--- config.mk ---
export PLATFORM = ihp-sg13g2
export DESIGN_NAME = systolic_input_feeder
export DESIGN_NICKNAME = d
export VERILOG_FILES = /design/src/rtl/systolic_pkg.sv /design/src/rtl/systolic_skew_mux.sv /design/src/rtl/systolic_input_feeder.sv
export SDC_FILE = /design/constraint.sdc
export NUM_CORES = 1
export LEC_CHECK = 0
export BUFFER_PORTS_ARGS = -buffer_cell sg13g2_buf_2
export CORE_ASPECT_RATIO = 1.75
export CORE_UTILIZATION = 55
export CTS_CLUSTER_DIAMETER = 40
export DETAILED_ROUTE_END_ITERATION = 6
export PLACE_DENSITY = 0.86
export SLEW_MARGIN = 0
export SYNTH_ARGS = -nofsm -noshare
export SYNTH_HDL_FRONTEND = slang
export SYNTH_SLANG_ARGS = --single-unit
--- constraint.sdc ---
create_clock -name clk -period 1.6 [get_ports clk]
set_input_delay 0.32 -clock clk [delete_from_list [all_inputs] [get_ports clk]]
set_output_delay 0.32 -clock clk [all_outputs]
set_load 0.03 [all_outputs]
--- src/rtl/systolic_pkg.sv ---
// systolic_pkg: shared defaults, feeder state type and step-count helper for the systolic datapath.
// No ports. Used by the feeder, the array and the result collector.
package systolic_pkg;
   localparam int DEF_WIDTH = 8;
   localparam int DEF_SIZE  = 10;
   typedef enum logic [1:0] {LOAD, STREAM, DONE} feeder_state_t;
   // Number of skewed steps needed to push a SIZE x SIZE matrix through the array edge.
   function automatic int stream_steps(input int size);
      return 2 * size - 1;
   endfunction
endpackage

--- src/rtl/systolic_skew_mux.sv ---
// systolic_skew_mux: combinational selection of one diagonally skewed lane vector from a buffered matrix.
// Ports: mat_i  - buffered matrix, row r at mat_i[r], element c at [c*WIDTH +: WIDTH]
//        step_i - skew step t
//        lane_o - lane i at [i*WIDTH +: WIDTH], zero where the lane carries no element
//        mask_o - bit i set when lane i carries a real element (0 <= t-i < SIZE)
// Macro SYSTOLIC_FEEDER_TRANSPOSE_EN: when defined, lanes stream columns instead of rows.
module systolic_skew_mux
   import systolic_pkg::*;
#(
   parameter int WIDTH  = DEF_WIDTH,
   parameter int SIZE   = DEF_SIZE,
   parameter int STEP_W = $clog2(2 * SIZE)
) (
   input  logic [SIZE-1:0][SIZE*WIDTH-1:0] mat_i,
   input  logic [STEP_W-1:0]               step_i,
   output logic [SIZE*WIDTH-1:0]           lane_o,
   output logic [SIZE-1:0]                 mask_o
);
   always_comb begin
      lane_o = '0;
      mask_o = '0;
      for (int i = 0; i < SIZE; i++) begin
         // k is how far lane i has progressed into its row (or column)
         automatic int k = int'(step_i) - i;
         if (k >= 0 && k < SIZE) begin
            mask_o[i] = 1'b1;
`ifdef SYSTOLIC_FEEDER_TRANSPOSE_EN
            lane_o[i*WIDTH +: WIDTH] = mat_i[k][i*WIDTH +: WIDTH];
`else
            lane_o[i*WIDTH +: WIDTH] = mat_i[i][k*WIDTH +: WIDTH];
`endif
         end
      end
   end
endmodule

--- src/rtl/systolic_input_feeder.sv ---
// systolic_input_feeder: buffers one SIZE x SIZE matrix row by row and streams it as skewed lane vectors.
// Ports: clk, reset        - clock, synchronous active-high reset
//        in_valid/in_ready - row handshake, in_row element j at [j*WIDTH +: WIDTH]
//        out_valid/out_ready - step handshake, out_ready low stalls the stream
//        out_lane, out_lane_mask - registered lane vector and per-lane valid mask
//        done              - one-cycle pulse after the last step is consumed
// Macro SYSTOLIC_FEEDER_TRANSPOSE_EN (in systolic_skew_mux): column-major streaming.
module systolic_input_feeder
   import systolic_pkg::*;
#(
   parameter int WIDTH  = DEF_WIDTH,
   parameter int SIZE   = DEF_SIZE,
   parameter int STEP_W = $clog2(2 * SIZE)
) (
   input  logic                  clk,
   input  logic                  reset,
   input  logic                  in_valid,
   output logic                  in_ready,
   input  logic [SIZE*WIDTH-1:0] in_row,
   output logic                  out_valid,
   input  logic                  out_ready,
   output logic [SIZE*WIDTH-1:0] out_lane,
   output logic [SIZE-1:0]       out_lane_mask,
   output logic                  done
);
   localparam int ROW_W = SIZE > 1 ? $clog2(SIZE) : 1;
   localparam int STEPS = stream_steps(SIZE);
   feeder_state_t                  state_q, state_d;
   logic [ROW_W-1:0]               row_cnt_q, row_cnt_d;
   logic [STEP_W-1:0]              step_q, step_d;
   logic [SIZE-1:0][SIZE*WIDTH-1:0] mat_q, mat_d;
   logic [SIZE*WIDTH-1:0]          lane_q, lane_d, mux_lane;
   logic [SIZE-1:0]                mask_q, mask_d, mux_mask;
   logic                           accept, fire, last_row, last_step;
   assign accept    = in_valid && state_q == LOAD;
   assign fire      = out_ready && state_q == STREAM;
   assign last_row  = row_cnt_q == ROW_W'(SIZE - 1);
   assign last_step = step_q == STEP_W'(STEPS - 1);
   always_ff @(posedge clk) begin
      if (reset) begin
         state_q   <= LOAD;
         row_cnt_q <= '0;
         step_q    <= '0;
         lane_q    <= '0;
         mask_q    <= '0;
      end else begin
         state_q   <= state_d;
         row_cnt_q <= row_cnt_d;
         step_q    <= step_d;
         lane_q    <= lane_d;
         mask_q    <= mask_d;
      end
   end
   always_ff @(posedge clk) begin
      mat_q <= mat_d;
   end
   always_comb begin
      case (state_q)
         LOAD:    state_d = accept && last_row ? STREAM : LOAD;
         STREAM:  state_d = fire && last_step ? DONE : STREAM;
         default: state_d = LOAD;
      endcase
      row_cnt_d = accept ? (last_row ? '0 : row_cnt_q + 1'b1) : row_cnt_q;
      step_d    = state_q == STREAM && !(fire && last_step) ? step_q + STEP_W'(fire) : '0;
      for (int r = 0; r < SIZE; r++) begin
         mat_d[r] = accept && row_cnt_q == ROW_W'(r) ? in_row : mat_q[r];
      end
   end
   // The mux looks at next-cycle buffer and step so the lane register already holds step t when step_q is t.
   systolic_skew_mux #(
      .WIDTH (WIDTH),
      .SIZE  (SIZE),
      .STEP_W(STEP_W)
   ) u_mux (
      .mat_i (mat_d),
      .step_i(step_d),
      .lane_o(mux_lane),
      .mask_o(mux_mask)
   );
   always_comb begin
      lane_d = state_d == STREAM ? mux_lane : '0;
      mask_d = state_d == STREAM ? mux_mask : '0;
   end
   assign in_ready      = state_q == LOAD;
   assign out_valid     = state_q == STREAM;
   assign done          = state_q == DONE;
   assign out_lane      = lane_q;
   assign out_lane_mask = mask_q;
endmodule

### Word-level counts from Yosys, hierarchy flattened

Cells that the tools add are included.

| operators by class | value |
|---|---|
| reductions and logical operators | 38 |
| muxes and demuxes | 25 |
| shift operators | 10 |
| bitwise gates (word level) | 11 |
| $add $sub $neg | 11 |
| equality and inequality tests | 13 |
| $lt $le $gt $ge | 20 |

Operator list:

| kind | number |
|---|---|
| $mux W80 | 10 |
| $shiftx A80 B32 Y8 | 9 |
| $ge A32 B1 Y1 const B | 9 |
| $lt A32 B5 Y1 const B | 9 |
| $shiftx A80 B9 Y8 | 1 |
| $reduce_or A3 Y1 | 10 |
| $logic_and A1 B1 Y1 | 24 |
| $sub A5 B3 Y6 const B | 4 |
| $eq A4 B3 Y1 const B | 4 |
| $sub A5 B2 Y6 const B | 2 |
| $sub A5 B4 Y6 const B | 2 |
| $mux W1 | 11 |
| $not A1 Y1 | 11 |
| $eq A4 B2 Y1 const B | 2 |
| $eq A4 B4 Y1 const B | 2 |
| $sub A5 B1 Y6 const B | 1 |
| $add A5 B1 Y5 | 1 |
| $eq A5 B5 Y1 const B | 1 |
| $ge A5 B1 Y1 const B | 1 |
| $lt A5 B4 Y1 const B | 1 |
| $mux W5 | 1 |
| $add A4 B1 Y4 const B | 1 |
| $eq A2 B1 Y1 const B | 2 |
| $eq A4 B1 Y1 const B | 1 |
| other kinds (8) | 8 |

| word-level totals | value |
|---|---|
| word-level logic and storage cells | 152 |
| output and inout port bits | 93 |
| flip-flop bits (word level) | 901 |
| input bits | 84 |

### Longest topological paths before layout

Gate-level depths: netlist (run 1).

| depth | value |
|---|---|
| depth in word-level cells | 11 |
| gate-level depth with buffers | 14 |

### Hierarchy

Synthesis (run 1) repeated with hierarchy kept, for this count alone.

| unflattened totals | value |
|---|---|
| cells, all modules | 2988 |
| area, all modules | 75672.3 µm² |

By module, submodules not included:

| module | times used | area each (µm²) | cells each | sequential area each (µm²) |
|---|---|---|---|---|
| systolic_input_feeder | 1 | 63308.0 | 2153 | 44138.9 |
| systolic_skew_mux | 1 | 12364.3 | 835 | 0.0 |

### Least setup slack after synthesis (run 1)

Ideal clock, no wire load.

| path | value |
|---|---|
| kind | input to register |
| start point | input out_ready |
| end point | register lane_q[27] (netlist: out_lane[27]) |
| setup slack | -73 ps |
| path buffers | 4 |
| arrival time | 1556 ps |
| cell stages on the path | 11 |
| setup time | 117 ps |
| cell sequence | buf_8 nand4_1 buf_4 xnor2_1 a22oi_1 or4_1 buf_4 or2_1 buf_4 nor4_2 a21o_1 |

| on the way | value |
|---|---|
| cells in the longest elaborated chain, start to end | 10 |

RTL lines:

| item | line | source |
|---|---|---|
| from (decl) | systolic_input_feeder.sv:21 | `input logic out_ready,` |
| $logic_and A1 B1 Y1 (*) | systolic_input_feeder.sv:36 | `assign fire = out_ready && state_q == STREAM;` |
| parallel branches: the longest is 9 deep, another holds $ge A32 B1 Y1 | -- |  |
| to (signal assigned) | systolic_input_feeder.sv:50 | `lane_q <= lane_d;` |
| to (decl) | systolic_input_feeder.sv:32 | `logic [SIZE*WIDTH-1:0] lane_q, lane_d, mux_lane;` |

Mark *: on every way between the ends.
A chain may end at the register's enable or synchronous reset.

==> metrics.txt, run 1 <==
first drt pass iteration count=6; clock skew=0.0262 ns; launch point of the worst hold path=in_row[30]; Crit path max-delay family=buffers and inverters; sequential area share after synthesis=56.8%; relative slew slack=82.0%; cells after synthesis=3,422; Critical Path RT=1.88 ns; post-synth top area share=56.8%; Synth Register Bits=901; RR Startpoint=state_q[1]; initial antenna violation count=0; crit-path cells=nor2_2 -> buf_8 -> buf_8 -> nand4_1 -> buf_4 -> buf_1 -> buf_1 -> nand2_1 -> o21ai_1 -> a221oi_1 -> a22oi_1 -> buf_8 -> a21o_1; peak supply drop=17,000 uV; WHS Endpoint=mat_q[590]; largest net degree at the start of global routing=17; TritonCTS Sinks=901; Setup Viol. Count Final=301; critical path class=reg -> reg; Hold WS=0.168 ns; Vias/cell=8.32; WL/cell=61.2 um; number of global-route vias before repair=41.3k; status=finished, violations left; critical path's most frequent cell=buf_8; Avg Inst Size Synth=22.7 sq um; CP endpoint kind=flip-flop; RSZ-0062 raised after global routing=true; Initial Util=55.3%; Max Buffers Root-to-Sink=4; total CTS buffers=170; number of fill cells=3,641; Area Overhead vs Synth=43.5%; critical-path maximum fanout=7; Post-DRT Antenna Nets=0; height of the die=532 um; CP max stage cell=a221oi_1; Syn. warnings=1; HPWL after detailed placement=172,000 um; Setup WS post-layout=-0.740 ns; Final nets=5,878; Core ar.=140,000 sq um; H-tree Lvls=5; TritonCTS clock tree=done; Leakage=3180 nW; first-pass GRT wire length=411,000 um; Die ar.=170,000 sq um; DR iter-0 viols=8,667; I/O Pins=177; R2R depth=13; Clock transition at path regs=0.03 ns; design area=112,000 sq um; Hold Path Depth=2; violated checks=max-fanout violations, negative setup slack; Unique masters post-synth=39; clock root cell=buf_16; Tightest Pin Transition=0.452 ns; crit share post-route=146%; Synth area leaders=dfrbpq_1 57%, mux2_1 18%, mux4_1 5.1%; port buffer count=176; pwr dens=607 nW/um^2; Hold Crit Class=in -> reg; Synth Cell Area=77,700 sq um; Tapcell Cnt=0; Achievable Freq=0.427 GHz; Worst Path Arrival=2.62 ns; Startpoint Class=flip-flop; routed wire length=357,000 um; Die X=319 um; DP Area=92,600 sq um; Worst R2R End=out_lane[13]; grt total ovfl=0; final hold violations=0; Worst-Skew Late Latency=0.43 ns; DRC=0; max-fanout violation count=1; GRT Total Usage=22.8%; GPL Wtd Cong=0.569; Antenna diodes=0; routed via count=48.5k; fin. max-slew vios=0; Buf/Inv on CP=6; max_cap viols=0; share of cells above drive strength 1=22.1%; reg2reg setup slack=-0.74 ns; cell taking the most area after synthesis=dfrbpq_1; fin crit period=2.34 ns; Layout Utilization=79.4%; num rows=131; CP max stage delay=0.27 ns
[worst register-to-register path, delay by kind of cell (launching register included)]
kind / cells / stage delay [ns]
buffers and inverters: 6 / 0.81
DFF: 1 / 0.20
AOI/OAI and AO/OA: 4 / 0.73
and+or+nand+nor: 3 / 0.47
[per-layer routing]
layer | global-route usage [%] | wire length, um
Metal5 | 0.401 | 5900
Metal4 | 14.1 | 96600
Metal3 | 27.9 | 123000
Metal2 | 52.7 | 132000
[timing repair]
item | in CTS | in global routing
hold buffers | 0 | 0
gates resized for setup | 524 | 422
setup buffers | 263 | 252
endpoints found under the setup margin | 141 | 149
pin swaps | 237 | 250
[cell families (layout without fill, tap and decap cells)]
kind of cell	after synthesis	count (layout)	share of synthesized area (%)
muxes	883	883	23.3
and+or+nand+nor	671	671	7.47
xor gates and xnor gates	10	10	0.187
other	1	901	0.00934
AOI/OAI and AO/OA	492	492	6.42
buffers and inverters	464	1974	5.81
DFF	901	901	56.8
[flip-flops by register name (all words and copies together), names as in the netlist]
signal and flops:
step_q 5, row_cnt_q 4, out_lane 80, state_q 2, out_lane_mask 10, mat_q 800
[layout by cell type (no fill, tap or decap), types with 42 or more instances in the layout]
cell type	instances
mux4_1	105
buf_2	382
tiehi	901
o21ai_1	245
inv_1	103
buf_8	235
buf_4	110
a21oi_1	42
nor2_1	48
nand2_1	211
nand3_1	85
nand2_2	57
a22oi_1	85
buf_16	299
dfrbpq_1	890
mux2_1	739
buf_1	830
[cell type report]
| type | count | area (sq um) | area share (%) |
|---|---|---|---|
| sequential | 901 | 44200 | 39.6 |
| multi-input combinational | 2056 | 30000 | 26.9 |
| timing repair buffer | 1675 | 22000 | 19.8 |
| clock buffer | 181 | 8140 | 7.30 |
| tie | 901 | 6540 | 5.86 |
| inverter | 89 | 495 | 0.444 |
| clock inverter | 29 | 200 | 0.179 |
[synth_stat cells (all sizes together)]
cell / n
mux2: 778
nor2: 84
nor3: 33
or3: 17
nand2: 268
nand2b: 34
and2: 41
nand3: 85
and3: 12
a22oi: 85
o21ai: 245
inv: 89
buf: 375
nand3b: 12
xor2: 2
tiehi: 1
a21o: 43
nand4: 24
or4: 5
a21oi: 79
dfrbpq: 901
xnor2: 8
nor2b: 18
nor4: 15
a221oi: 40
or2: 17
mux4: 105
and4: 6
[worst max-delay path by stage]
stage / startpoint / to / slack [ns] / cells after the start
3_3_place_gp: out_ready / out_lane[44] / -0.52 / 12
2_1_floorplan: out_ready / out_lane[28] / -0.03 / 11
5_1_grt: row_cnt_q[2] / out_lane[13] / -0.68 / 13
6_report: state_q[1] / out_lane[13] / -0.74 / 13
3_5_place_dp: in_valid / out_lane[71] / -0.89 / 13
4_1_cts: state_q[1] / out_lane[38] / -0.24 / 13
[stage by stage]
step | setup TNS (ns) | setup WS [ns] | cells | power (W)
after global placement | -32.40 | -0.517 | 5190 | 0.0396
after floorplan | -0.0886 | -0.0323 | 4322 | 0.0380
after global routing | -45.20 | -0.677 | 5832 | 0.0681
after CTS | -11.98 | -0.241 | 5644 | 0.0643
after detailed placement | -45.07 | -0.888 | 5193 | 0.0398
final | -55.82 | -0.740 | 5832 | 0.0677
[report_power, final]
| group | internal (W) | switching (W) |
|---|---|---|
| Sequential | 0.0344 | 0.00109 |
| Clock | 0.0164 | 0.00888 |
| Combinational | 0.00284 | 0.00408 |
| Total | 0.0536 | 0.0141 |
Note: power is estimated with default switching activity, not from simulation.
==> inputs of run 2 (changes only) <==
CORE_UTILIZATION = 40   (was 55)
PLACE_DENSITY = 0.68   (was 0.86)
clock period = 2.1 ns   (was 1.6 ns; I/O delays follow)
==> run 2 against run 1 <==
- the run ends with max-fanout violations unresolved
- largest power group unchanged
- first-iteration DRC count decreased by 69%
- setup slack improved by 0.78 ns
- routed wire length fell by 40%
- utilization shrank 29 points
- highest routed layer unchanged
- global-route usage is 11 points lower
- clock skew down 0.0078 ns
- sequential power shrank 25%
- power shrank 28%
- design area is 12% lower
==> metrics.txt, run 2 (synthesis results as in run 1) <==
Startpoint Class=flip-flop; largest net degree at the start of global routing=17; Layout Utilization=50.9%; Worst Path Arrival=2.30 ns; Vias/cell=6.47; DR iter-0 viols=2,674; pwr dens=498 nW/um^2; first drt pass iteration count=5; initial antenna violation count=6; TritonCTS clock tree=done; Hold Path Depth=2; fin. max-slew vios=0; status=finished, violations left; internal power=0.0406 W; H-tree Lvls=5; CP endpoint kind=flip-flop; Tapcell Cnt=0; num rows=153; Initial Util=40.4%; Clock transition at path regs=0.02 ns; WHS Endpoint=mat_q[387]; R2R depth=12; CP max stage delay=0.24 ns; Worst-Skew Late Latency=0.41 ns; Pwr Total=0.0488 W; Die X=368 um; max-fanout violation count=1; clock skew=0.0184 ns; fin crit period=2.06 ns; routed wire length=215,000 um; max FFs per register=800; GPL Wtd Cong=0.537; TritonCTS Sinks=901; violated checks=max-fanout violations; height of the die=618 um; reg2reg setup slack=0.04 ns; clock root cell=buf_16; final hold violations=0; relative slew slack=83.4%; peak supply drop=26,800 uV; Hold Crit Class=in -> reg; most frequent cells in the layout=901 x tiehi, 898 x dfrbpq_1, 778 x mux2_1, 418 x buf_1, 339 x buf_2; critical-path maximum fanout=8; CP max stage cell=dfrbpq_1; logic gate share of total power=7.1%; reported net switching power=0.00820 W; Die ar.=228,000 sq um; RSZ-0062 raised after global routing=true; Max Buffers Root-to-Sink=4; most common cell after layout, fill and taps aside=tiehi; Hold WS=0.250 ns; Clk pwr share=38.3%; DRC=0; number of global-route vias before repair=31.9k; Achievable Freq=0.485 GHz; I/O Pins=177; port buffer count=176; Antenna diodes=0; crit share post-route=98.1%; launch point of the worst hold path=in_row[67]; Reg power frac=54.6%; Tightest Pin Transition=0.415 ns; max_cap viols=0; Setup Viol. Count Final=0; Leakage=6620 nW; Worst R2R End=out_lane[26]; WL/cell=42.3 um; crit-path cells=buf_8 -> buf_2 -> nand3_1 -> nand3_1 -> nand2_1 -> buf_1 -> buf_2 -> nand2_1 -> buf_1 -> or2_1 -> a22oi_1 -> o21ai_1; Post-DRT Antenna Nets=0; critical path class=reg -> reg; Area Overhead vs Synth=25.9%; routed via count=32.8k; GRT Total Usage=12.0%; grt total ovfl=0; Final nets=5,106; total CTS buffers=173; Critical Path RT=2.34 ns; share of cells above drive strength 1=14.2%; largest register by flop count=mat_q; Core ar.=192,000 sq um; HPWL after detailed placement=174,000 um; first-pass GRT wire length=293,000 um; Hold Buf Count CTS=0; RR Startpoint=step_q[0]; Sw Share=16.8%
run 2: layer usage:
metal   vias to the layer above  part of all wire [%]  routed length, um  GRT usage (%)
Metal1                    15300                     -                  -              -
Metal2                    15900                    53             114000           32.0
Metal3                     1508                    39              82900           16.4
Metal4                       26                   8.1              17400           1.20
Metal5                        -                 0.069                147              0
run 2: worst max path at each step:
stage / from / to / slack [ns]
final: step_q[0] / out_lane[26] / 0.04
after global placement: out_ready / out_lane[9] / -0.31
after floorplan: out_ready / out_lane[27] / 0.33
after CTS: step_q[1] / out_lane[23] / -0.05
after global routing: step_q[2] / out_lane[23] / -0.02
after detailed placement: out_ready / out_lane[23] / -0.52
run 2: cell type report:
cell class | instances | area, sq um
clock buffers | 187 | 8310
fillers | 10300 | 94500
clock inverters | 34 | 218
inverters | 89 | 495
repair buffers | 900 | 9030
multi-input cells | 2056 | 29200
flip-flops and latches | 901 | 44100
tie cells | 901 | 6540
run 2: timing repair:
action	4_1_cts	5_1_grt
pin swaps	7	16
gates resized for setup	11	24
setup buffers	8	15
setup endpoints to repair	20	47
run 2: power by group through the flow:
stage	logic [W]	registers (W)	clock network (W)
after floorplan	0.00230	0.0266	0
after CTS	0.00343	0.0266	0.0186
after global routing	0.00377	0.0267	0.0193
after detailed placement	0.00339	0.0268	0
after global placement	0.00335	0.0267	0
final	0.00349	0.0266	0.0187
run 2: worst max-delay path: cells and delay by family (launching register included):
family,cells,cell delay [ns]
buffers and inverters,5,0.74
and+or+nand+nor,5,0.66
AOI/OAI and AO/OA,2,0.27
DFF,1,0.24
run 2: through the flow:
step / std cells / instance area, sq um / TNS (ns) / setup slack [ns]
after floorplan: 4322 / 84300 / 0 / 0.327
after global placement: 4823 / 89000 / -3.67 / -0.314
after detailed placement: 4824 / 89000 / -7.08 / -0.516
after CTS: 5053 / 97700 / -0.0498 / -0.0498
after global routing: 5068 / 97900 / -0.0298 / -0.0175
final: 5068 / 97900 / 0 / 0.0394
